--- src/rtl/hazard_forward_ctrl.sv ---
// Stateful hazard / forwarding controller for the MIPS32 pipeline.
// Optional counters enabled by defining HAZARD_STATS_EN.
module hazard_forward_ctrl #(
   parameter int REG_AW   = 5,
   parameter int ZERO_REG = 0
) (
   input  logic              Clock,
   input  logic              Reset,
   input  logic              validID,
   input  logic [REG_AW-1:0] rsID,
   input  logic [REG_AW-1:0] rtID,
   input  logic              useRsID,
   input  logic              useRtID,
   input  logic              branchID,
   input  logic [REG_AW-1:0] destRegID,
   input  logic              regWriteID,
   input  logic              memReadID,
   input  logic              memWait,
   output logic [1:0]        forwardRS,
   output logic [1:0]        forwardRT,
   output logic [1:0]        forwardRSID,
   output logic [1:0]        forwardRTID,
   output logic              stall,
   output logic              bubble,
   output logic              freeze
`ifdef HAZARD_STATS_EN
   ,
   input  logic              statClear,
   output logic [31:0]       stallCount,
   output logic [31:0]       freezeCount,
   output logic [31:0]       fwdCount
`endif
);

   localparam logic [REG_AW-1:0] ZERO = REG_AW'(ZERO_REG);

   typedef struct packed {
      logic              valid;
      logic [REG_AW-1:0] dest;
      logic              regWrite;
      logic              memRead;
   } slot_t;

   slot_t             exSlot;
   slot_t             memSlot;
   logic              wbValid;
   logic [REG_AW-1:0] wbDest;
   logic              wbRegWrite;
   logic [REG_AW-1:0] exRs;
   logic [REG_AW-1:0] exRt;
   logic              exUseRs;
   logic              exUseRt;
   // Low from reset until the first edge after release; gates every output.
   logic              live;

   logic [1:0] fwdRs;
   logic [1:0] fwdRt;
   logic [1:0] fwdRsId;
   logic [1:0] fwdRtId;
   logic       idRsUse;
   logic       idRtUse;
   logic       exHit;
   logic       memHit;
   logic       hazard;
   logic       frz;
   logic       bub;
   logic       stl;

   function automatic logic writes(
      input logic              v,
      input logic              w,
      input logic [REG_AW-1:0] d,
      input logic [REG_AW-1:0] r
   );
      return v & w & (d == r) & (r != ZERO);
   endfunction

   function automatic logic [1:0] pick(
      input logic use_,
      input logic near,
      input logic far
   );
      logic [1:0] sel;
      sel = 2'b00;
      if (use_ && near)
         sel = 2'b01;
      else if (use_ && far)
         sel = 2'b10;
      return sel;
   endfunction

   always_comb begin
      fwdRs   = 2'b00;
      fwdRt   = 2'b00;
      fwdRsId = 2'b00;
      fwdRtId = 2'b00;
      idRsUse = validID & useRsID;
      idRtUse = validID & useRtID;

      fwdRs = pick(exUseRs,
         writes(memSlot.valid, memSlot.regWrite, memSlot.dest, exRs),
         writes(wbValid, wbRegWrite, wbDest, exRs));
      fwdRt = pick(exUseRt,
         writes(memSlot.valid, memSlot.regWrite, memSlot.dest, exRt),
         writes(wbValid, wbRegWrite, wbDest, exRt));
      fwdRsId = pick(idRsUse,
         writes(exSlot.valid, exSlot.regWrite, exSlot.dest, rsID),
         writes(memSlot.valid, memSlot.regWrite, memSlot.dest, rsID));
      fwdRtId = pick(idRtUse,
         writes(exSlot.valid, exSlot.regWrite, exSlot.dest, rtID),
         writes(memSlot.valid, memSlot.regWrite, memSlot.dest, rtID));

      exHit =
         (idRsUse & writes(exSlot.valid, exSlot.regWrite, exSlot.dest, rsID)) |
         (idRtUse & writes(exSlot.valid, exSlot.regWrite, exSlot.dest, rtID));
      memHit =
         (idRsUse & writes(memSlot.valid, memSlot.regWrite, memSlot.dest, rsID)) |
         (idRtUse & writes(memSlot.valid, memSlot.regWrite, memSlot.dest, rtID));

      hazard = (exSlot.memRead & exHit) |
               (validID & branchID & (exHit | (memSlot.memRead & memHit)));

      frz = live & memWait;
      bub = live & hazard & ~memWait;
      stl = live & (memWait | hazard);
   end

   assign forwardRS   = live ? fwdRs   : 2'b00;
   assign forwardRT   = live ? fwdRt   : 2'b00;
   assign forwardRSID = live ? fwdRsId : 2'b00;
   assign forwardRTID = live ? fwdRtId : 2'b00;
   assign stall       = stl;
   assign bubble      = bub;
   assign freeze      = frz;

   always_ff @(posedge Clock or negedge Reset) begin
      if (!Reset) begin
         live       <= 1'b0;
         exSlot     <= '0;
         memSlot    <= '0;
         wbValid    <= 1'b0;
         wbDest     <= '0;
         wbRegWrite <= 1'b0;
         exRs       <= '0;
         exRt       <= '0;
         exUseRs    <= 1'b0;
         exUseRt    <= 1'b0;
      end else begin
         live <= 1'b1;
         if (!frz) begin
            wbValid    <= memSlot.valid;
            wbDest     <= memSlot.dest;
            wbRegWrite <= memSlot.regWrite;
            memSlot    <= exSlot;
            if (validID && !bub) begin
               exSlot  <= '{1'b1, destRegID, regWriteID, memReadID};
               exRs    <= rsID;
               exRt    <= rtID;
               exUseRs <= useRsID;
               exUseRt <= useRtID;
            end else begin
               exSlot  <= '0;
               exRs    <= '0;
               exRt    <= '0;
               exUseRs <= 1'b0;
               exUseRt <= 1'b0;
            end
         end
      end
   end

`ifdef HAZARD_STATS_EN
   logic fwdAny;
   assign fwdAny = |{forwardRS, forwardRT, forwardRSID, forwardRTID};

   always_ff @(posedge Clock or negedge Reset) begin
      if (!Reset) begin
         stallCount  <= '0;
         freezeCount <= '0;
         fwdCount    <= '0;
      end else if (statClear) begin
         stallCount  <= '0;
         freezeCount <= '0;
         fwdCount    <= '0;
      end else begin
         if (stl && !frz && stallCount != '1)
            stallCount <= stallCount + 32'd1;
         if (frz && freezeCount != '1)
            freezeCount <= freezeCount + 32'd1;
         if (fwdAny && fwdCount != '1)
            fwdCount <= fwdCount + 32'd1;
      end
   end
`endif

endmodule
--- config.mk ---
export PLATFORM = asap7
export DESIGN_NAME = hazard_forward_ctrl
export DESIGN_NICKNAME = d
export VERILOG_FILES = /design/src/rtl/hazard_forward_ctrl.sv
export SDC_FILE = /design/constraint.sdc
export NUM_CORES = 1
export LEC_CHECK = 0
export BUFFER_PORTS_ARGS = -buffer_cell BUFx2_ASAP7_75t_R
export CORE_ASPECT_RATIO = 1.75
export CORE_MARGIN = 0.5
export CORE_UTILIZATION = 30
export CORNER = BC
export DETAILED_ROUTE_END_ITERATION = 12
export PLACE_DENSITY_LB_ADDON = 0.3
export SETUP_SLACK_MARGIN = 5.0
export SLEW_MARGIN = 20
export SYNTH_ARGS = -nofsm -noshare
export SYNTH_HDL_FRONTEND = slang
export SYNTH_SLANG_ARGS = --single-unit
--- constraint.sdc ---
# times in ps, capacitances in fF
create_clock -name Clock -period 310 [get_ports Clock]
set_clock_uncertainty 10 [all_clocks]
set_input_delay 46.5 -clock Clock [delete_from_list [all_inputs] [get_ports Clock]]
set_output_delay 46.5 -clock Clock [all_outputs]
set_load 1 [all_outputs]
== Yosys cells after proc, flatten, opt, wreduce, memory -nomap -nowiden ==
Index checks and enable logic that the tools add are counted.

* Logic and storage cells: 94
* Bits of input ports: 24
* Flip-flop bits (word level): 36
* Output and inout port bits: 11

* Reductions and logical operators: 14
* Equality and inequality tests: 8
* Bitwise logic cells: 39
* Muxes and demuxes: 17

{| class="wikitable"
|+ Operators by type and width
! cell !! number
|-
| 5-bit equality test || 8
|-
| 1-bit AND || 33
|-
| 2-bit 2-to-1 mux || 12
|-
| 5-bit nonzero test || 4
|-
| 5-bit 2-to-1 mux || 2
|-
| 1-bit logical AND || 9
|-
| 8-bit 2-to-1 mux || 1
|-
| 1-bit bitwise OR || 5
|-
| 1-bit 2-to-1 mux || 2
|-
| 1-bit zero test || 1
|-
| 1-bit NOT || 1
|}

== Logic depth before layout (Yosys ltp) ==
Gate-level depths: netlist of run 1.

* Depth in word-level cells: 14
* Mapped depth: 8
* Depth with buffers taken out: 6

== Least setup slack after synthesis of run 1 ==
No wires, ideal clock.

* Kind: reg2out
* Start point: register exSlot[5] (netlist bit)
* End point: output bubble
* Data required time: 253.5 ps
* Cell stages (with the launch flop): 8
* Slack: 55.1 ps
* Path buffers: 1
* Arrival time: 198.4 ps
* Cells stage by stage: DFFASRHQNx1 -> XNOR2x1 -> OR4x1 -> OA33x2 -> OA21x2 -> AO211x2 -> BUFx12f -> INVx2

* Word-level cells in the longest chain between the ends: 10
* Elaborated cells between the ends (all ways): 15
* Those cells by class: eq/ne (2); bitwise (13)

{| class="wikitable"
|+ RTL lines
! item !! line !! text
|-
| from (decl) || 44 || <nowiki>slot_t exSlot;</nowiki>
|-
| from (signal assigned) || 156 || <nowiki>exSlot <= '{1'b1, destRegID, regWriteID, memReadID};</nowiki>
|-
| 5-bit equality test || 75 || <nowiki>return v & w & (d == r) & (r != ZERO);</nowiki>
|-
| 1-bit AND (2 in a row) || 75 ||
|-
| 1-bit AND (on tied branches) || 114, 115 ||
|-
| 1-bit bitwise OR (*) || 114 || <nowiki>(idRsUse & writes(exSlot.valid, exSlot.regWrite, exSlot.dest, rsID)) |</nowiki>
|-
| 1-bit bitwise OR || 121 || <nowiki>(validID & branchID & (exHit | (memSlot.memRead & memHit)));</nowiki>
|-
| 1-bit AND || 121 ||
|-
| 1-bit bitwise OR (*) || 120 || <nowiki>hazard = (exSlot.memRead & exHit) |</nowiki>
|-
| 1-bit AND (*) (2 in a row) || 124 || <nowiki>bub = live & hazard & ~memWait;</nowiki>
|-
| to (decl) || 24 || <nowiki>output logic bubble,</nowiki>
|}

Mark *: on every way between the ends. The rest lies on a longest branch, timed or not.

== Worst setup path after layout of run 1 ==
* Start point: register exSlot[4] (netlist bit)
* End point: output stall

* Word-level cells in the longest chain between the ends: 10
* Elaborated cells between the ends (all ways): 15
* Those cells by class: eq/ne (2); bitwise (13)

{| class="wikitable"
|+ RTL lines
! item !! line !! text
|-
| 5-bit equality test || 75 ||
|-
| 1-bit AND (2 in a row) || 75 ||
|-
| 1-bit AND (on tied branches) || 114, 115 ||
|-
| 1-bit bitwise OR (*) || 114 ||
|-
| 1-bit bitwise OR || 121 ||
|-
| 1-bit AND || 121 ||
|-
| 1-bit bitwise OR (*) || 120 ||
|-
| 1-bit bitwise OR (*) || 125 || <nowiki>stl = live & (memWait | hazard);</nowiki>
|-
| 1-bit AND (*) || 125 ||
|-
| to (decl) || 23 || <nowiki>output logic stall,</nowiki>
|}

Marks and branches as above.

==> impl_metrics.json, run 1 <==
{
  "status": "finished clean",
  "drt-m2-wl_microns": 285,
  "clock_power_share": 0.292,
  "comb_power_share": 0.299,
  "synth_top_area_share": 0.375,
  "synth_adder_area_share": 0,
  "layoutNonFillerInstCount": 415,
  "grt.overflow.total": 0,
  "r2r_slack_ps": 45,
  "drtIter0Drc": 52,
  "wl_microns": 853,
  "period_minus_slack_ps": 307,
  "grt_pass1_vias": 2432,
  "p_int_mw": 0.297,
  "final_nets": 333,
  "cts.sinks": 36,
  "tritoncts": "done",
  "dp_cells": 406,
  "syn_inst": 241,
  "critical_path_buf_inv_count": 1,
  "ys_types": 29,
  "ir_worst_vdd_v": 0.00227,
  "core_sq_um": 118,
  "worst_setup_path_end_kind": "output pin",
  "rsz0062_at_grt": "yes",
  "regToRegEndpoint": "exUseRs",
  "pin_count": 35,
  "die_y_microns": 15.6,
  "grt_usage": 0.0765,
  "ys_ff_latch": 36,
  "start_util": 0.308,
  "top_layer": "M5",
  "cpPeakStageDelay_ps": 58,
  "worstMarginPinSlew_ps": 136,
  "rows": 53,
  "drcViolationCount": 0,
  "setup_slack_ps": 3.09,
  "clk_path_buf_depth": 2,
  "critical_path.top_delay_family": "compound AO/OA/AOI/OAI gates",
  "synth_comb_area_leader": "simple AND/OR/NAND/NOR gates",
  "netlist_area_sq_um": 36.4,
  "synth_compound_area_frac": 0.141,
  "avgSynthCellArea_sq_um": 0.151,
  "p_switching_mw": 0.137,
  "fp.dieW_microns": 9.33,
  "cp.required_ps": 254,
  "setup_viol": 0,
  "finalPower_mw": 0.433,
  "wl_per_cell_microns": 2.06,
  "hold-worst-slack_ps": 6.65,
  "insertion_delay_ps": 42,
  "ys_seq_area_frac": 0.375,
  "wl_m3_microns": 505,
  "path_max_fanout": 4,
  "drtAntennaViolNets": 0,
  "cts_htree_levels": 2,
  "dp_slack_ps": 35.1,
  "multiInputGateArea_sq_um": 19.9,
  "via_count": 2484,
  "critPathSlowestCell": "DFFASRHQNx1",
  "yosys.area_share.simple": 0.226,
  "root_buffer": "BUFx4",
  "grt_max_degree": 37,
  "power_density_mw_per_mm2": 9950,
  "fmax_mhz": 3260,
  "path_class": "reg -> out",
  "p_leak_nw": 23.8,
  "antenna_cells": 0,
  "slew_headroom": 0.576,
  "ys_warn_count": 1,
  "path_cells": "XNOR2x1 -> OR4x1 -> OA33x2 -> OA21x2 -> AO21x1 -> AOI21x1 -> BUFx3",
  "synth-async-reset-ratio": 1.00,
  "clk_pin_slew_worst_paths_ps": 17,
  "drive_gt1_frac": 0.369,
  "finalHoldViolCount": 0,
  "critical_path_arrival_ps": 250,
  "register_area_sq_um": 13.6,
  "finalCritPeriodShare": 0.990,
  "synth_xor_xnor_area_share": 0.180,
  "drv_cap": 0,
  "place_congestion": 0.511,
  "cts_made_buffers": 5,
  "r2r-start": "memSlot[3]",
  "drt-pass1-iter-count": 3,
  "drv_slew": 0,
  "viasPerCell": 5.99,
  "dp_hpwl_microns": 655,
  "endpoint": "stall",
  "die-area_sq_um": 145,
  "startpoint": "exSlot[4]",
  "seq_power_share": 0.409,
  "hold_class": "in -> async",
  "synth_area_leaders": "DFFASRHQNx1 37%, XOR2x2 11%, AND2x4 7.6%",
  "synth-main-ff-cell": "DFFASRHQNx1",
  "r2r_cells": 8,
  "portBuffers": 34,
  "wl_m4_microns": 36,
  "cp_num_cells": 7,
  "setup_tns_ps": 0,
  "grt_pass1_wl_microns": 1350,
  "n_fill_cell": 611,
  "synth_area_leader_cell": "DFFASRHQNx1",
  "areaGrowthSynthToFinish_pct": 19.6,
  "critical_path.startpoint_type": "register",
  "switching_share": 0.316
}
## synthesized netlist by cell type (3+ instances only)
cell type    number
AND4x1            8
AO32x1           19
OA21x2            9
AND2x4           19
INVx1            25
XOR2x2           26
BUFx2            12
NAND2x1          14
AO21x1            5
DFFASRHQNx1      36
OR4x1            10
AOI21x1           8
XNOR2x2           4
XNOR2x1          10
AND5x1            3
NOR2x1            6
AND3x1            7
OR5x1             4
## final cells by class
type | instances | share of cell area
Multi-Input combinational cell | 161 | 0.458
Sequential cell | 36 | 0.313
Timing Repair Buffer | 41 | 0.0730
Tap cell | 106 | 0.0710
Tie cell | 37 | 0.0372
Inverter | 27 | 0.0278
Clock buffer | 7 | 0.0198
## metal layers
| metal | up-vias | track usage |
|---|---|---|
| M5 | 0 | 0.0249 |
| M1 | 915 | - |
| M2 | 1433 | 0.146 |
| M4 | 24 | 0.00987 |
| M3 | 112 | 0.185 |
| M7 | - | 0 |
| M6 | 0 | 0 |
## placed cells by master, fill, tap and decap left out
| cell type | Yosys | final |
|---|---|---|
| AO21x1 | 5 | 5 |
| BUFx6f | 0 | 1 |
| AO211x2 | 1 | 1 |
| DFFASRHQNx1 | 36 | 36 |
| AOI21x1 | 8 | 8 |
| BUFx2 | 12 | 32 |
| AND3x1 | 7 | 7 |
| AO221x1 | 1 | 1 |
| BUFx3 | 2 | 8 |
| OR5x1 | 4 | 4 |
| XOR2x2 | 26 | 26 |
| INVx1 | 25 | 25 |
| AND2x2 | 2 | 2 |
| NOR2x1 | 6 | 6 |
| AND2x4 | 19 | 19 |
| OA21x2 | 9 | 9 |
| OA33x2 | 1 | 1 |
| NAND2x1 | 14 | 14 |
| AO32x1 | 19 | 19 |
| OA211x2 | 1 | 1 |
| AND5x1 | 3 | 3 |
| AND4x1 | 8 | 8 |
| XNOR2x2 | 4 | 4 |
| TIEHIx1 | 1 | 37 |
| BUFx4 | 0 | 5 |
| XNOR2x1 | 10 | 10 |
| INVx2 | 2 | 2 |
| OR4x1 | 10 | 10 |
| OR3x1 | 2 | 2 |
| OR2x2 | 1 | 1 |
| BUFx8 | 0 | 2 |
## power groups by stage
stage,Clock [mW],Combinational (mW),Sequential (mW)
detailed placement,0,0.129,0.181
floorplan,0,0.115,0.169
CTS,0.128,0.130,0.178
global route,0.132,0.135,0.179
finish,0.126,0.130,0.177
global placement,0,0.128,0.181
## cells by family after synthesis
group	count (synthesis)
and+or+nand+nor	76
AOI/OAI and AO/OA	45
buffers and inverters	43
xor gates and xnor gates	40
DFF	36
other	1
## registers in the layout, summed over array words and instances (netlist names), 5 cells and up
name	cells
exRs	5
exSlot	8
exRt	5
wbDest	5
memSlot	8
## through the flow
step           utilization  area (sq um)
6_report             0.368          43.5
5_1_grt              0.368          43.5
4_1_cts              0.367          43.4
3_5_place_dp         0.359          42.5
3_3_place_gp         0.359          42.5
2_1_floorplan            -          38.0
## worst min-delay path by stage
stage	startpoint	cells after the start	slack, ps	endpoint
floorplan	Reset	0	20	exRs[0]
global placement	memSlot[0]	2	42	memSlot[0]
detailed placement	memSlot[0]	2	42	memSlot[0]
CTS	Reset	1	15	exSlot[5]
global route	Reset	1	11	exSlot[5]
finish	Reset	1	7	exSlot[5]
## timing repair
| item | CTS | global route |
|---|---|---|
| gates resized for setup | 2 | 0 |
| pin swaps | 4 | 2 |
| hold buffers | 0 | 0 |
| endpoints found under the setup margin | 2 | 2 |
| setup buffers | 1 | 1 |
(Power assumes the default switching activity.)
==> run 2: changes to the inputs <==
SETUP_SLACK_MARGIN = 50.0   (was 5.0)
==> impl_metrics.json, run 2 (same netlist as run 1, synthesis figures left out) <==
{
  "status": "finished clean",
  "setup_slack_ps": 5.11,
  "hold-worst-slack_ps": 10.2,
  "tritoncts": "done",
  "die_y_microns": 15.6,
  "design_area_sq_um": 45.1,
  "die-area_sq_um": 145,
  "grt.overflow.total": 0,
  "p_leak_nw": 25.7,
  "drive_gt1_frac": 0.396,
  "final_common_cell": "TIEHIx1",
  "areaGrowthSynthToFinish_pct": 23.7,
  "multiInputGateArea_sq_um": 19.9,
  "drtIter0Drc": 41,
  "final_nets": 347,
  "path_class": "reg -> out",
  "path_max_fanout": 4,
  "slew_headroom": 0.598,
  "clock_power_share": 0.285,
  "root_buffer": "BUFx4",
  "grt_max_degree": 37,
  "finalHoldViolCount": 0,
  "setup_viol": 0,
  "critical_path.startpoint_type": "register",
  "dp_slack_ps": 35.1,
  "worst_setup_path_end_kind": "output pin",
  "drtAntennaViolNets": 0,
  "dp_hpwl_microns": 655,
  "fp.dieW_microns": 9.33,
  "top_regs": "exSlot: 8 flops, memSlot: 8 flops",
  "p_switching_mw": 0.139,
  "register_area_sq_um": 13.6,
  "critical_path_arrival_ps": 248,
  "cp.required_ps": 254,
  "via_count": 2550,
  "drcViolationCount": 0,
  "insertion_delay_ps": 42,
  "core_sq_um": 118,
  "hold_class": "in -> async",
  "antenna_cells": 0,
  "placed_cell_area_sq_um": 42.5,
  "place_congestion": 0.511,
  "grt_pass1_wl_microns": 1370,
  "finalCritPeriodShare": 0.984,
  "grt_pass1_vias": 2465,
  "comb_power_share": 0.321,
  "p_int_mw": 0.304,
  "seq_power_share": 0.393,
  "portBuffers": 34,
  "grt_usage": 0.0776,
  "clk_path_buf_depth": 2,
  "rows": 53,
  "fmax_mhz": 3280,
  "cts_made_buffers": 5,
  "final_cell_mix": "37 x TIEHIx1, 36 x DFFASRHQNx1, 29 x BUFx3, 26 x XOR2x2, 25 x INVx1",
  "period_minus_slack_ps": 305,
  "start_util": 0.308,
  "clk_pin_slew_worst_paths_ps": 17,
  "n_fill_cell": 619,
  "cts.sinks": 36,
  "worstMarginPinSlew_ps": 129,
  "dp_cells": 406,
  "wl_microns": 876,
  "drt-pass1-iter-count": 3,
  "drv_slew": 0,
  "rsz0062_at_grt": "yes",
  "utilization": 0.381,
  "power_density_mw_per_mm2": 9820,
  "cts_htree_levels": 2,
  "ir_worst_vdd_v": 0.00229,
  "pin_count": 35,
  "wl_per_cell_microns": 2.04,
  "drv_cap": 0,
  "switching_share": 0.313,
  "viasPerCell": 5.94,
  "layoutNonFillerInstCount": 429
}
-- run 2: cell types whose count changed in the layout (fill, tap and decap cells not counted) --
cell | before | now
BUFx2 | 32 | 24
BUFx3 | 8 | 29
BUFx12f | 0 | 1
-- run 2: cell type report --
type                            instances  area share
Tie cell                               37      0.0359
Sequential cell                        36       0.303
Timing Repair Buffer                   55       0.104
Multi-Input combinational cell        161       0.442
Tap cell                              106      0.0686
Clock buffer                            7      0.0191
Inverter                               27      0.0269
-- run 2: worst paths after layout --
kind | slack (ps) | from | depth (start not counted) | endpoint
min in group Clock | 17 | destRegID[1] | 3 | exSlot[3]
setup reg to reg | 55 | exSlot[5] | 8 | exUseRs
hold reg to reg | 43 | memSlot[0] | 2 | memSlot[0]
setup / recovery | 5 | exSlot[5] | 7 | stall
max in group asynchronous | 247 | Reset | 1 | exRt[0]
hold / removal | 10 | Reset | 1 | exSlot[5]
-- run 2: timing repair --
action                                 4_1_cts  5_1_grt
setup endpoints to repair                   11       24
setup buffers                               13        3
endpoints found under the hold margin        0        0
resized for setup                            7        6
hold buffers                                 0        0
pin swaps                                   18       11
-- run 2: worst max-delay path: stages (launching register included) --
cell and delay [ps]:
DFFASRHQNx1 58, XNOR2x1 21, OR4x1 29, OA33x2 34, OA21x2 21, AO21x1 18
AOI21x1 10, BUFx3 14
-- run 2: metrics by stage --
stage	TNS, ps	power [mW]
global route	-2.27	0.456
global placement	0	0.309
CTS	0	0.443
finish	0	0.443
floorplan	0	0.284
detailed placement	0	0.310
-- run 2: routing by layer --
layer	track usage	routed length (microns)	up-vias
M4	0.0107	35	26
M3	0.189	524	115
M2	0.146	290	1465
M1	-	-	944
M7	0	0	-
M5	0.0249	25	0
M6	0	0	0
-- run 2: power by group through the flow --
stage	combinational, mW	sequential [mW]	clock [mW]
floorplan	0.115	0.169	0
global placement	0.128	0.181	0
detailed placement	0.129	0.181	0
CTS	0.141	0.174	0.128
global route	0.148	0.176	0.132
finish	0.142	0.174	0.126
==> run 3: changes to the inputs <==
CORE_ASPECT_RATIO = 0.9   (was 1.75)
==> impl_metrics.json, run 3 (same netlist as run 1, synthesis figures left out) <==
{
  "grt_pass1_wl_microns": 1260,
  "clock_power_share": 0.269,
  "switching_share": 0.313,
  "cts_made_buffers": 5,
  "areaGrowthSynthToFinish_pct": 22.5,
  "start_util": 0.307,
  "grt_max_degree": 37,
  "drcViolationCount": 0,
  "setup_tns_ps": 0,
  "p_int_mw": 0.304,
  "period_minus_slack_ps": 297,
  "wl_microns": 811,
  "path_max_fanout": 3,
  "critical_path.startpoint_type": "register",
  "final_common_cell": "TIEHIx1",
  "place_congestion": 0.520,
  "drt-pass1-iter-count": 3,
  "worst_setup_path_end_kind": "output pin",
  "finalHoldViolCount": 0,
  "cts_htree_levels": 2,
  "dp_hpwl_microns": 586,
  "drtIter0Drc": 32,
  "p_switching_mw": 0.139,
  "critical_path_arrival_ps": 240,
  "slew_headroom": 0.595,
  "setup_viol": 0,
  "power_density_mw_per_mm2": 9940,
  "clk_pin_slew_worst_paths_ps": 16,
  "final_cell_mix": "37 x TIEHIx1, 36 x DFFASRHQNx1, 28 x BUFx2, 26 x XOR2x2, 25 x INVx1",
  "wl_per_cell_microns": 2.01,
  "fmax_mhz": 3370,
  "regToRegEndpoint": "exRs[0]",
  "die_y_microns": 11.5,
  "path_class": "reg -> out",
  "dp_slack_ps": 44.7,
  "cts.sinks": 36,
  "die-area_sq_um": 144,
  "r2r-start": "exSlot[4]",
  "viasPerCell": 6.55,
  "portBuffers": 34,
  "grt.overflow.total": 0,
  "p_leak_nw": 25.6,
  "top_regs": "exSlot: 8 flops, memSlot: 8 flops",
  "seq_power_share": 0.387,
  "comb_power_share": 0.344,
  "pin_count": 35,
  "setup_slack_ps": 13.2,
  "root_buffer": "BUFx4",
  "r2r_cells": 7,
  "drive_gt1_frac": 0.404,
  "core_sq_um": 119,
  "insertion_delay_ps": 42,
  "hold_class": "in -> async",
  "ir_worst_vdd_v": 0.00210,
  "clk_path_buf_depth": 2,
  "cp.required_ps": 254,
  "grt_usage": 0.0693,
  "via_count": 2639,
  "final_nets": 350,
  "drv_slew": 0,
  "finalPower_mw": 0.443,
  "finalCritPeriodShare": 0.957,
  "drv_cap": 0,
  "cts_hold_buf": 0,
  "worstMarginPinSlew_ps": 129,
  "tritoncts": "done",
  "grt_pass1_vias": 2353,
  "fp.dieW_microns": 12.6,
  "drtAntennaViolNets": 0,
  "status": "finished clean",
  "rsz0062_at_grt": "yes",
  "rows": 38,
  "antenna_cells": 0,
  "r2r_slack_ps": 60
}
## run 3: cell types whose count changed in the layout (fill, tap and decap cells not counted), sizes merged
cell / delta
BUF: +4
## run 3: stage by stage
stage               hold slack (ps)  cells  cell area, sq um  utilization
finish                         11.2    403              44.6        0.376
floorplan                      19.6    277              38.0            -
global placement               39.3    375              41.5        0.350
global route                   14.8    403              44.6        0.376
detailed placement             39.9    375              41.5        0.350
CTS                            16.5    399              44.0        0.371
## run 3: worst max path at each step
stage                     startpoint  endpoint  cells past startpoint  slack (ps)
after global routing       exSlot[4]     stall                      7           5
after CTS                  exSlot[2]     stall                      7          12
after global placement       rsID[1]     stall                      8          46
after floorplan            exSlot[5]    bubble                      7          55
final                      exSlot[4]     stall                      7          13
after detailed placement     rsID[2]     stall                      8          45
## run 3: layout make-up
| class | count | area [sq um] |
|---|---|---|
| Tap cell | 76 | 2.22 |
| Fill cell | 592 | 74.0 |
| Clock buffer | 8 | 0.831 |
| Timing Repair Buffer | 58 | 5.13 |
| Inverter | 27 | 1.21 |
| Tie cell | 37 | 1.62 |
| Multi-Input combinational cell | 161 | 19.9 |
| Sequential cell | 36 | 13.6 |
## run 3: per-layer routing
layer,vias up,track usage,wire length [microns]
M7,-,0,0
M6,0,0,0
M5,0,0.0149,15
M4,25,0.0178,57
M3,163,0.138,404
M2,1499,0.167,333
M1,952,-,-
## run 3: what timing repair did
action                     4_1_cts  5_1_grt
setup endpoints to repair        8       16
setup buffers                   16        4
resized for setup                6        5
cloned                           0        0
pin swaps                       14        9
## run 3: critical path, stage by stage, from the launching register on
cell         delay (ps)
DFFASRHQNx1          56
XNOR2x1              21
OR4x1                30
OA33x2               32
OA21x2               20
AO21x1               17
AOI21x1               9
BUFx3                14
## run 3: power by group through the flow
stage	registers, mW	clock network, mW	logic, mW
2_1_floorplan	0.169	0	0.115
4_1_cts	0.172	0.121	0.147
6_report	0.172	0.119	0.153
3_5_place_dp	0.181	0	0.127
5_1_grt	0.173	0.125	0.158
3_3_place_gp	0.181	0	0.126
